**src/rtl/pasta_keystream_sched.sv**
```systemverilog
// pasta_keystream_sched: launches PASTA cipher blocks for a keystream job (counter = Ctr0 + i)
//   and serialises each returned block into BITLEN-bit words through a two-slot ping-pong buffer.
// Latency: launch the cycle after an accepted Start_SI; first word valid the cycle after Cph_Finish_SI.
// Backpressure: Ks_Ready_SI low stalls draining; with both slots full, launches wait in HOLD.
// Ports:
//   Clk_CI, Rst_RBI                 clock, async active-low reset
//   Start_SI, Abort_SI              job request / cancel
//   Nonce_DI, Ctr0_DI, NumBlocks_DI job fields, latched on accepted Start_SI
//   Cph_*                           launch/finish interface to the cipher wrapper
//   Ks_Valid_SO/Ks_Ready_SI         keystream word handshake (Ks_Data_DO, Ks_Last_SO)
//   Busy_SO, Done_SO, BlocksDone_DO job status
module pasta_keystream_sched #(
  parameter int PASTA_S = 32,
  parameter int BITLEN  = 17,
  parameter int NB_W    = 16
) (
  input  logic                      Clk_CI,
  input  logic                      Rst_RBI,
  input  logic                      Start_SI,
  input  logic                      Abort_SI,
  input  logic [63:0]               Nonce_DI,
  input  logic [63:0]               Ctr0_DI,
  input  logic [NB_W-1:0]           NumBlocks_DI,
  output logic [63:0]               Cph_Nonce_DO,
  output logic [63:0]               Cph_BlockCounter_DO,
  output logic                      Cph_InDataValid_SO,
  input  logic                      Cph_Busy_SI,
  input  logic                      Cph_Finish_SI,
  input  logic [PASTA_S*BITLEN-1:0] Cph_Key_DI,
  output logic                      Ks_Valid_SO,
  input  logic                      Ks_Ready_SI,
  output logic [BITLEN-1:0]         Ks_Data_DO,
  output logic                      Ks_Last_SO,
  output logic                      Busy_SO,
  output logic                      Done_SO,
  output logic [NB_W-1:0]           BlocksDone_DO
);

  localparam int WIDX_W = (PASTA_S > 1) ? $clog2(PASTA_S) : 1;

  typedef enum logic [2:0] {
    ST_IDLE,
    ST_ISSUE,
    ST_RUN,
    ST_HOLD,
    ST_FLUSH,
    ST_ABORT
  } state_e;

  // Word 0 of a block sits in bits [BITLEN-1:0], so the packed view indexes words directly.
  typedef logic [PASTA_S-1:0][BITLEN-1:0] blk_t;

  state_e            state_q, state_d;
  logic [63:0]       nonce_q;
  logic [63:0]       ctr_q;          // counter of the block currently being (or next to be) launched
  logic [NB_W-1:0]   num_blocks_q;
  logic [NB_W-1:0]   cap_cnt_q;      // blocks captured from the cipher so far
  logic [NB_W-1:0]   blocks_done_q;  // blocks fully drained so far
  blk_t              slot_q [2];
  logic [1:0]        slot_full_q;
  logic              wr_ptr_q;       // slot the next cipher result lands in
  logic              rd_ptr_q;       // slot being drained
  logic [WIDX_W-1:0] word_idx_q;
  logic              done_q, done_d;

  logic              start_acc;
  logic              abort_acc;
  logic              capture;
  logic              ks_hs;
  logic              last_word;
  logic              free_evt;
  logic              job_last;
  logic [NB_W:0]     cap_next;
  logic              more_blocks;
  logic              avail_other;
  logic              avail_wr;
  logic              in_flight;

  assign start_acc = (state_q == ST_IDLE) && Start_SI;
  assign abort_acc = Abort_SI && (state_q != ST_IDLE);
  // Only RUN owns a cipher result; a finish pulse anywhere else (incl. ABORT) is dropped.
  assign capture   = (state_q == ST_RUN) && Cph_Finish_SI && !Abort_SI;

  assign Ks_Valid_SO = slot_full_q[rd_ptr_q];
  assign Ks_Data_DO  = slot_q[rd_ptr_q][word_idx_q];
  assign last_word   = (word_idx_q == WIDX_W'(PASTA_S - 1));
  assign Ks_Last_SO  = Ks_Valid_SO && last_word && (blocks_done_q == num_blocks_q - NB_W'(1));

  // An abort in the same cycle as a handshake wins: the word is not counted as delivered.
  assign ks_hs    = Ks_Valid_SO && Ks_Ready_SI && !abort_acc;
  assign free_evt = ks_hs && last_word;
  assign job_last = ks_hs && Ks_Last_SO;

  assign cap_next    = {1'b0, cap_cnt_q} + {{NB_W{1'b0}}, 1'b1};
  assign more_blocks = cap_next < {1'b0, num_blocks_q};

  // A slot counts as available if it is empty or is being freed this very cycle.
  assign avail_other = !slot_full_q[!wr_ptr_q] || (free_evt && (rd_ptr_q != wr_ptr_q));
  assign avail_wr    = !slot_full_q[wr_ptr_q]  || (free_evt && (rd_ptr_q == wr_ptr_q));

  // A block is outstanding at the cipher if it was launched and its finish is not in this cycle.
  assign in_flight = ((state_q == ST_RUN)   && !Cph_Finish_SI) ||
                     ((state_q == ST_ISSUE) && !Cph_Busy_SI)   ||
                     ((state_q == ST_ABORT) && !Cph_Finish_SI);

  assign Cph_InDataValid_SO  = (state_q == ST_ISSUE) && !Cph_Busy_SI;
  assign Cph_Nonce_DO        = nonce_q;
  assign Cph_BlockCounter_DO = ctr_q;
  assign Busy_SO             = (state_q != ST_IDLE);
  assign Done_SO             = done_q;
  assign BlocksDone_DO       = blocks_done_q;

  always_ff @(posedge Clk_CI or negedge Rst_RBI) begin
    if (!Rst_RBI) begin
      state_q <= ST_IDLE;
      done_q  <= 1'b0;
    end else begin
      state_q <= state_d;
      done_q  <= done_d;
    end
  end

  always_comb begin
    state_d = state_q;
    done_d  = 1'b0;
    case (state_q)
      ST_IDLE: begin
        if (Start_SI) begin
          if (NumBlocks_DI == '0) done_d = 1'b1;
          else                    state_d = ST_ISSUE;
        end
      end
      ST_ISSUE: begin
        if (!Cph_Busy_SI) state_d = ST_RUN;
      end
      ST_RUN: begin
        if (Cph_Finish_SI) begin
          if (!more_blocks)     state_d = ST_FLUSH;
          else if (avail_other) state_d = ST_ISSUE;
          else                  state_d = ST_HOLD;
        end
      end
      ST_HOLD: begin
        if (avail_wr) state_d = ST_ISSUE;
      end
      ST_FLUSH: begin
        if (job_last) begin
          state_d = ST_IDLE;
          done_d  = 1'b1;
        end
      end
      ST_ABORT: begin
        if (Cph_Finish_SI) state_d = ST_IDLE;
      end
      default: state_d = ST_IDLE;
    endcase
    // Abort overrides everything; stay in ABORT only to swallow an outstanding cipher result.
    if (abort_acc) begin
      done_d  = 1'b0;
      state_d = in_flight ? ST_ABORT : ST_IDLE;
    end
  end

  always_ff @(posedge Clk_CI or negedge Rst_RBI) begin
    if (!Rst_RBI) begin
      nonce_q       <= '0;
      ctr_q         <= '0;
      num_blocks_q  <= '0;
      cap_cnt_q     <= '0;
      blocks_done_q <= '0;
      slot_full_q   <= '0;
      wr_ptr_q      <= 1'b0;
      rd_ptr_q      <= 1'b0;
      word_idx_q    <= '0;
      for (int i = 0; i < 2; i++) slot_q[i] <= '0;
    end else begin
      if (start_acc) begin
        nonce_q       <= Nonce_DI;
        ctr_q         <= Ctr0_DI;
        num_blocks_q  <= NumBlocks_DI;
        cap_cnt_q     <= '0;
        blocks_done_q <= '0;
        wr_ptr_q      <= 1'b0;
        rd_ptr_q      <= 1'b0;
        word_idx_q    <= '0;
      end
      if (capture) begin
        slot_q[wr_ptr_q]      <= blk_t'(Cph_Key_DI);
        slot_full_q[wr_ptr_q] <= 1'b1;
        wr_ptr_q              <= !wr_ptr_q;
        cap_cnt_q             <= cap_cnt_q + NB_W'(1);
        ctr_q                 <= ctr_q + 64'd1;  // wraps modulo 2^64
      end
      // capture and free never target the same slot: one is empty, the other full.
      if (ks_hs) begin
        if (last_word) begin
          word_idx_q            <= '0;
          slot_full_q[rd_ptr_q] <= 1'b0;
          rd_ptr_q              <= !rd_ptr_q;
          blocks_done_q         <= blocks_done_q + NB_W'(1);
        end else begin
          word_idx_q <= word_idx_q + WIDX_W'(1);
        end
      end
      // Invalidating the slots is enough to clear the buffer; stale data is never presented.
      if (abort_acc) begin
        slot_full_q <= '0;
        wr_ptr_q    <= 1'b0;
        rd_ptr_q    <= 1'b0;
        word_idx_q  <= '0;
      end
    end
  end

endmodule
```
**config.mk**
```make
export PLATFORM = ihp-sg13g2
export DESIGN_NAME = pasta_keystream_sched
export DESIGN_NICKNAME = d
export VERILOG_FILES = /design/src/rtl/pasta_keystream_sched.sv
export SDC_FILE = /design/constraint.sdc
export NUM_CORES = 2
export LEC_CHECK = 0
export ABC_CLOCK_PERIOD_IN_PS = 2550
export CORE_ASPECT_RATIO = 0.5
export CORE_MARGIN = 25
export CORE_UTILIZATION = 40
export DETAILED_ROUTE_END_ITERATION = 7
export DONT_BUFFER_PORTS = 1
export GPL_ROUTABILITY_DRIVEN = 0
export PLACE_DENSITY = 0.58
export SYNTH_ARGS = -nofsm -noshare
export SYNTH_HDL_FRONTEND = slang
export SYNTH_SLANG_ARGS = --single-unit
```
**constraint.sdc**
```tcl
create_clock -name Clk_CI -period 2.55 [get_ports Clk_CI]
set_input_delay 0.3825 -clock Clk_CI [delete_from_list [all_inputs] [get_ports Clk_CI]]
set_output_delay 0.3825 -clock Clk_CI [all_outputs]
set_load 0.02 [all_outputs]
```
==> results.toml <==
[power_and_ir_drop]
powerDensity_mw_per_mm2 = 477
p_switching_mw = 12.7
ir_drop_mv = 21.4
swShare_pct = 20.0
p_seq_share_pct = 57.4
internal-power_mw = 50.9
combPwrFrac_pct = 13.9
p_leak_nw = 9760
p_clk_share_pct = 28.7

[die]
dieHeight_um = 418
initial_core_util_pct = 40.2
dieArea_mm2 = 0.329
pin_count = 861
rows = 97
tap-cell-count = 0
core-area_mm2 = 0.270
die_x_um = 787

[cts]
path_clk_slew_ps = 30
numCtsBuffers = 209
root_buffer = "buf_16"
cts.sinks = 1277
cts_max_level = 5
clk_latency_ps = 430
cts_tree = "built"
cts_max_path_buffers = 4

[critical_path]
cp.arrival_ps = 2060
crit_fanout = 6
required_ps = 2170
critical_path.slowest_cell = "mux4_1"
timing.critical_path.buf_inv = 5
critPathMaxStageDelay_ps = 360
cp-end-kind = "primary output"
crit_chain = "buf_16, buf_16, buf_16, buf_1, mux4_1, mux4_1, mux4_1, buf_4"
critPathTopFamily = "multiplexers"
crit_type = "reg -> out"
startpoint_type = "register"

[route]
vias = 39296
ant_nets = 0
drt_iter0_drc = 2407
avgRoutedWirePerCell_um = 53.1
totalWireLength_um = 280000
drt_pre_antenna_iters = 5
drc = 0
via_per_inst = 7.46

[timing]
fin_skew_ps = 16.1
finalHoldViolCount = 0
drv_slew = 0
setup_viol = 0
fin_crit_ps = 2440
drv_fanout = 1
worst_slew_pin_slew_ps = 457
finalCritPeriodShare_pct = 95.9
max_freq_ghz = 0.409
rsz0062_at_grt = "true"
slew_headroom_pct = 81.8

[grt]
grt_overflow = 0
grt_pass1_wl_um = 387000
grt_use_total_pct = 10.5
grt_pass1_vias = 41801
grt_max_degree = 17
antenna_found_initial = 19

[yosys]
netlist_instances = 4020
syn-cell-area_mm2 = 0.109
synthesis.nets = 4715
synth-seq-area-share_pct = 57.6
ys.flop_type = "dfrbpq_1"
ys_warn_count = 1
synth-seq-cells = 1277
yosysUniqueCellTypes = 36
syn_area_per_cell_um2 = 27.0

[final_layout]
final_area_mm2 = 0.133
areaGrowthSynthToFinish_pct = 22.8
instances_no_fill = 5268
drive_above_1_share_pct = 8.79
final_core_util_pct = 49.4
nets = 5949

[placed_design]
dp.cells = 4335
io_buffers = 0
place_hpwl_um = 221000
placed_area_mm2 = 0.111

[flow_run]
maxCapViolations = 0

[status]
status = "finished, violations left"
violations = "fanout limit"

[min_path]
hold_class = "in -> reg"
-- metal layers --
layer / wire, um / GRT usage, % / up-vias
Metal5: 52 / 0 / -
Metal4: 6720 / 0.178 / 8
Metal3: 112000 / 15.4 / 756
Metal2: 160000 / 27.5 / 19702
Metal1: - / - / 18830
-- state kept, by name, summed over array words and instances, names as in the netlist --
| name | count |
|---|---|
| wr_ptr_q | 1 |
| state_q | 3 |
| Done_SO | 1 |
| slot_q | 1088 |
| cap_cnt_q | 16 |
| Cph_BlockCounter_DO | 64 |
| slot_full_q | 2 |
| num_blocks_q | 16 |
| word_idx_q | 5 |
| Cph_Nonce_DO | 64 |
| BlocksDone_DO | 16 |
| rd_ptr_q | 1 |
-- kinds of logic (layout without fill, tap and decap cells) --
| logic type | count (synthesis) | count (layout) | share of synthesized area (%) |
|---|---|---|---|
| simple gates | 473 | 473 | 4.06 |
| xor+xnor | 16 | 16 | 0.214 |
| other cells | 0 | 15 | 0 |
| flops | 1277 | 1277 | 57.6 |
| mux | 1530 | 1530 | 31.9 |
| compound gates | 277 | 277 | 2.61 |
| buf+inv | 447 | 1680 | 3.59 |
-- worst register-to-register path: cells and delay by family, from the launching register on --
| family | cells | stage delay (ps) |
|---|---|---|
| buffers and inverters | 1 | 210 |
| AND/OR/NAND/NOR | 8 | 1630 |
| flip-flops | 1 | 290 |
-- synth_stat cells (7+ instances only) --
master / n / area (um^2)
xor2_1: 7 / 102
buf_4: 58 / 842
and3_1: 18 / 229
nor2b_1: 19 / 172
mux2_1: 1185 / 21500
a21o_1: 24 / 305
nor2_1: 102 / 740
buf_1: 205 / 1490
nor4_1: 21 / 229
or2_1: 8 / 72.6
nand2_1: 72 / 523
nor3_1: 48 / 435
buf_2: 115 / 1040
o21ai_1: 120 / 1090
nand3_1: 54 / 490
nand4_1: 26 / 283
nand2b_1: 31 / 281
buf_8: 8 / 189
mux4_1: 345 / 13100
xnor2_1: 9 / 131
a21oi_1: 88 / 798
and4_1: 16 / 232
and2_1: 28 / 254
dfrbpq_1: 1277 / 62600
a221oi_1: 41 / 595
inv_1: 60 / 327
-- final timing paths --
check	slack (ps)	from	endpoint	cells after the start
setup / recovery	110	word_idx_q[1]	Ks_Data_DO[14]	8
hold / removal	90	Cph_Key_DI[323]	slot_q[867]	1
setup reg to reg	310	Cph_BlockCounter_DO[13]	Cph_BlockCounter_DO[46]	9
hold reg to reg	310	slot_q[545]	slot_q[545]	1
max in group asynchronous	1480	Rst_RBI	slot_q[680]	6
min in group asynchronous	260	Rst_RBI	slot_q[378]	2
-- what timing repair did --
item                                   in CTS  in global routing
pin swaps                                   5                  7
cloned                                      0                  0
hold buffers                              644                 45
resized for setup                         131                 61
setup buffers                               8                 11
endpoints found under the hold margin    1111                 51
setup endpoints to repair                  18                 18
-- final cells by class --
class	instances	area, um^2
Antenna cell	15	81.6
Sequential cell	1277	62600
Multi-Input combinational cell	2296	42200
Fill cell	13776	137000
Timing Repair Buffer	1409	18600
Inverter	61	337
Clock buffer	210	9500
-- metrics by stage --
stage / setup TNS (ps) / worst slack, ps / power [mW] / hold slack, ps
detailed placement: 0 / 216 / 44.6 / 309
global route: -549 / -76.7 / 65.4 / 0.0540
finish: 0 / 106 / 63.6 / 94.3
global placement: 0 / 280 / 44.4 / 308
floorplan: 0 / 502 / 41.5 / 291
CTS: -51.5 / -24.1 / 63.6 / 0.0470
-- power by group through the flow --
stage | Combinational (mW) | Sequential (mW) | Clock [mW]
floorplan | 5.92 | 35.5 | 0
global placement | 7.78 | 36.6 | 0
detailed placement | 7.89 | 36.7 | 0
CTS | 8.80 | 36.5 | 18.3
global route | 9.55 | 36.8 | 19.0
finish | 8.85 | 36.5 | 18.2
-- cells in the final DEF, fill, tap and decap left out, types with 24 or more instances in the layout --
cell type,count
nor2_1,102
buf_1,503
dlygate4sd3_1,689
a21oi_1,79
buf_4,49
buf_2,91
inv_1,60
a21o_1,24
nand4_1,26
nand2_1,70
nand3_1,54
mux4_1,345
buf_16,226
dfrbpq_1,1274
a221oi_1,41
buf_8,61
nand2b_1,31
and2_1,26
mux2_1,1184
o21ai_1,120
nor3_1,48
Note: power is estimated with default switching activity, not from simulation.
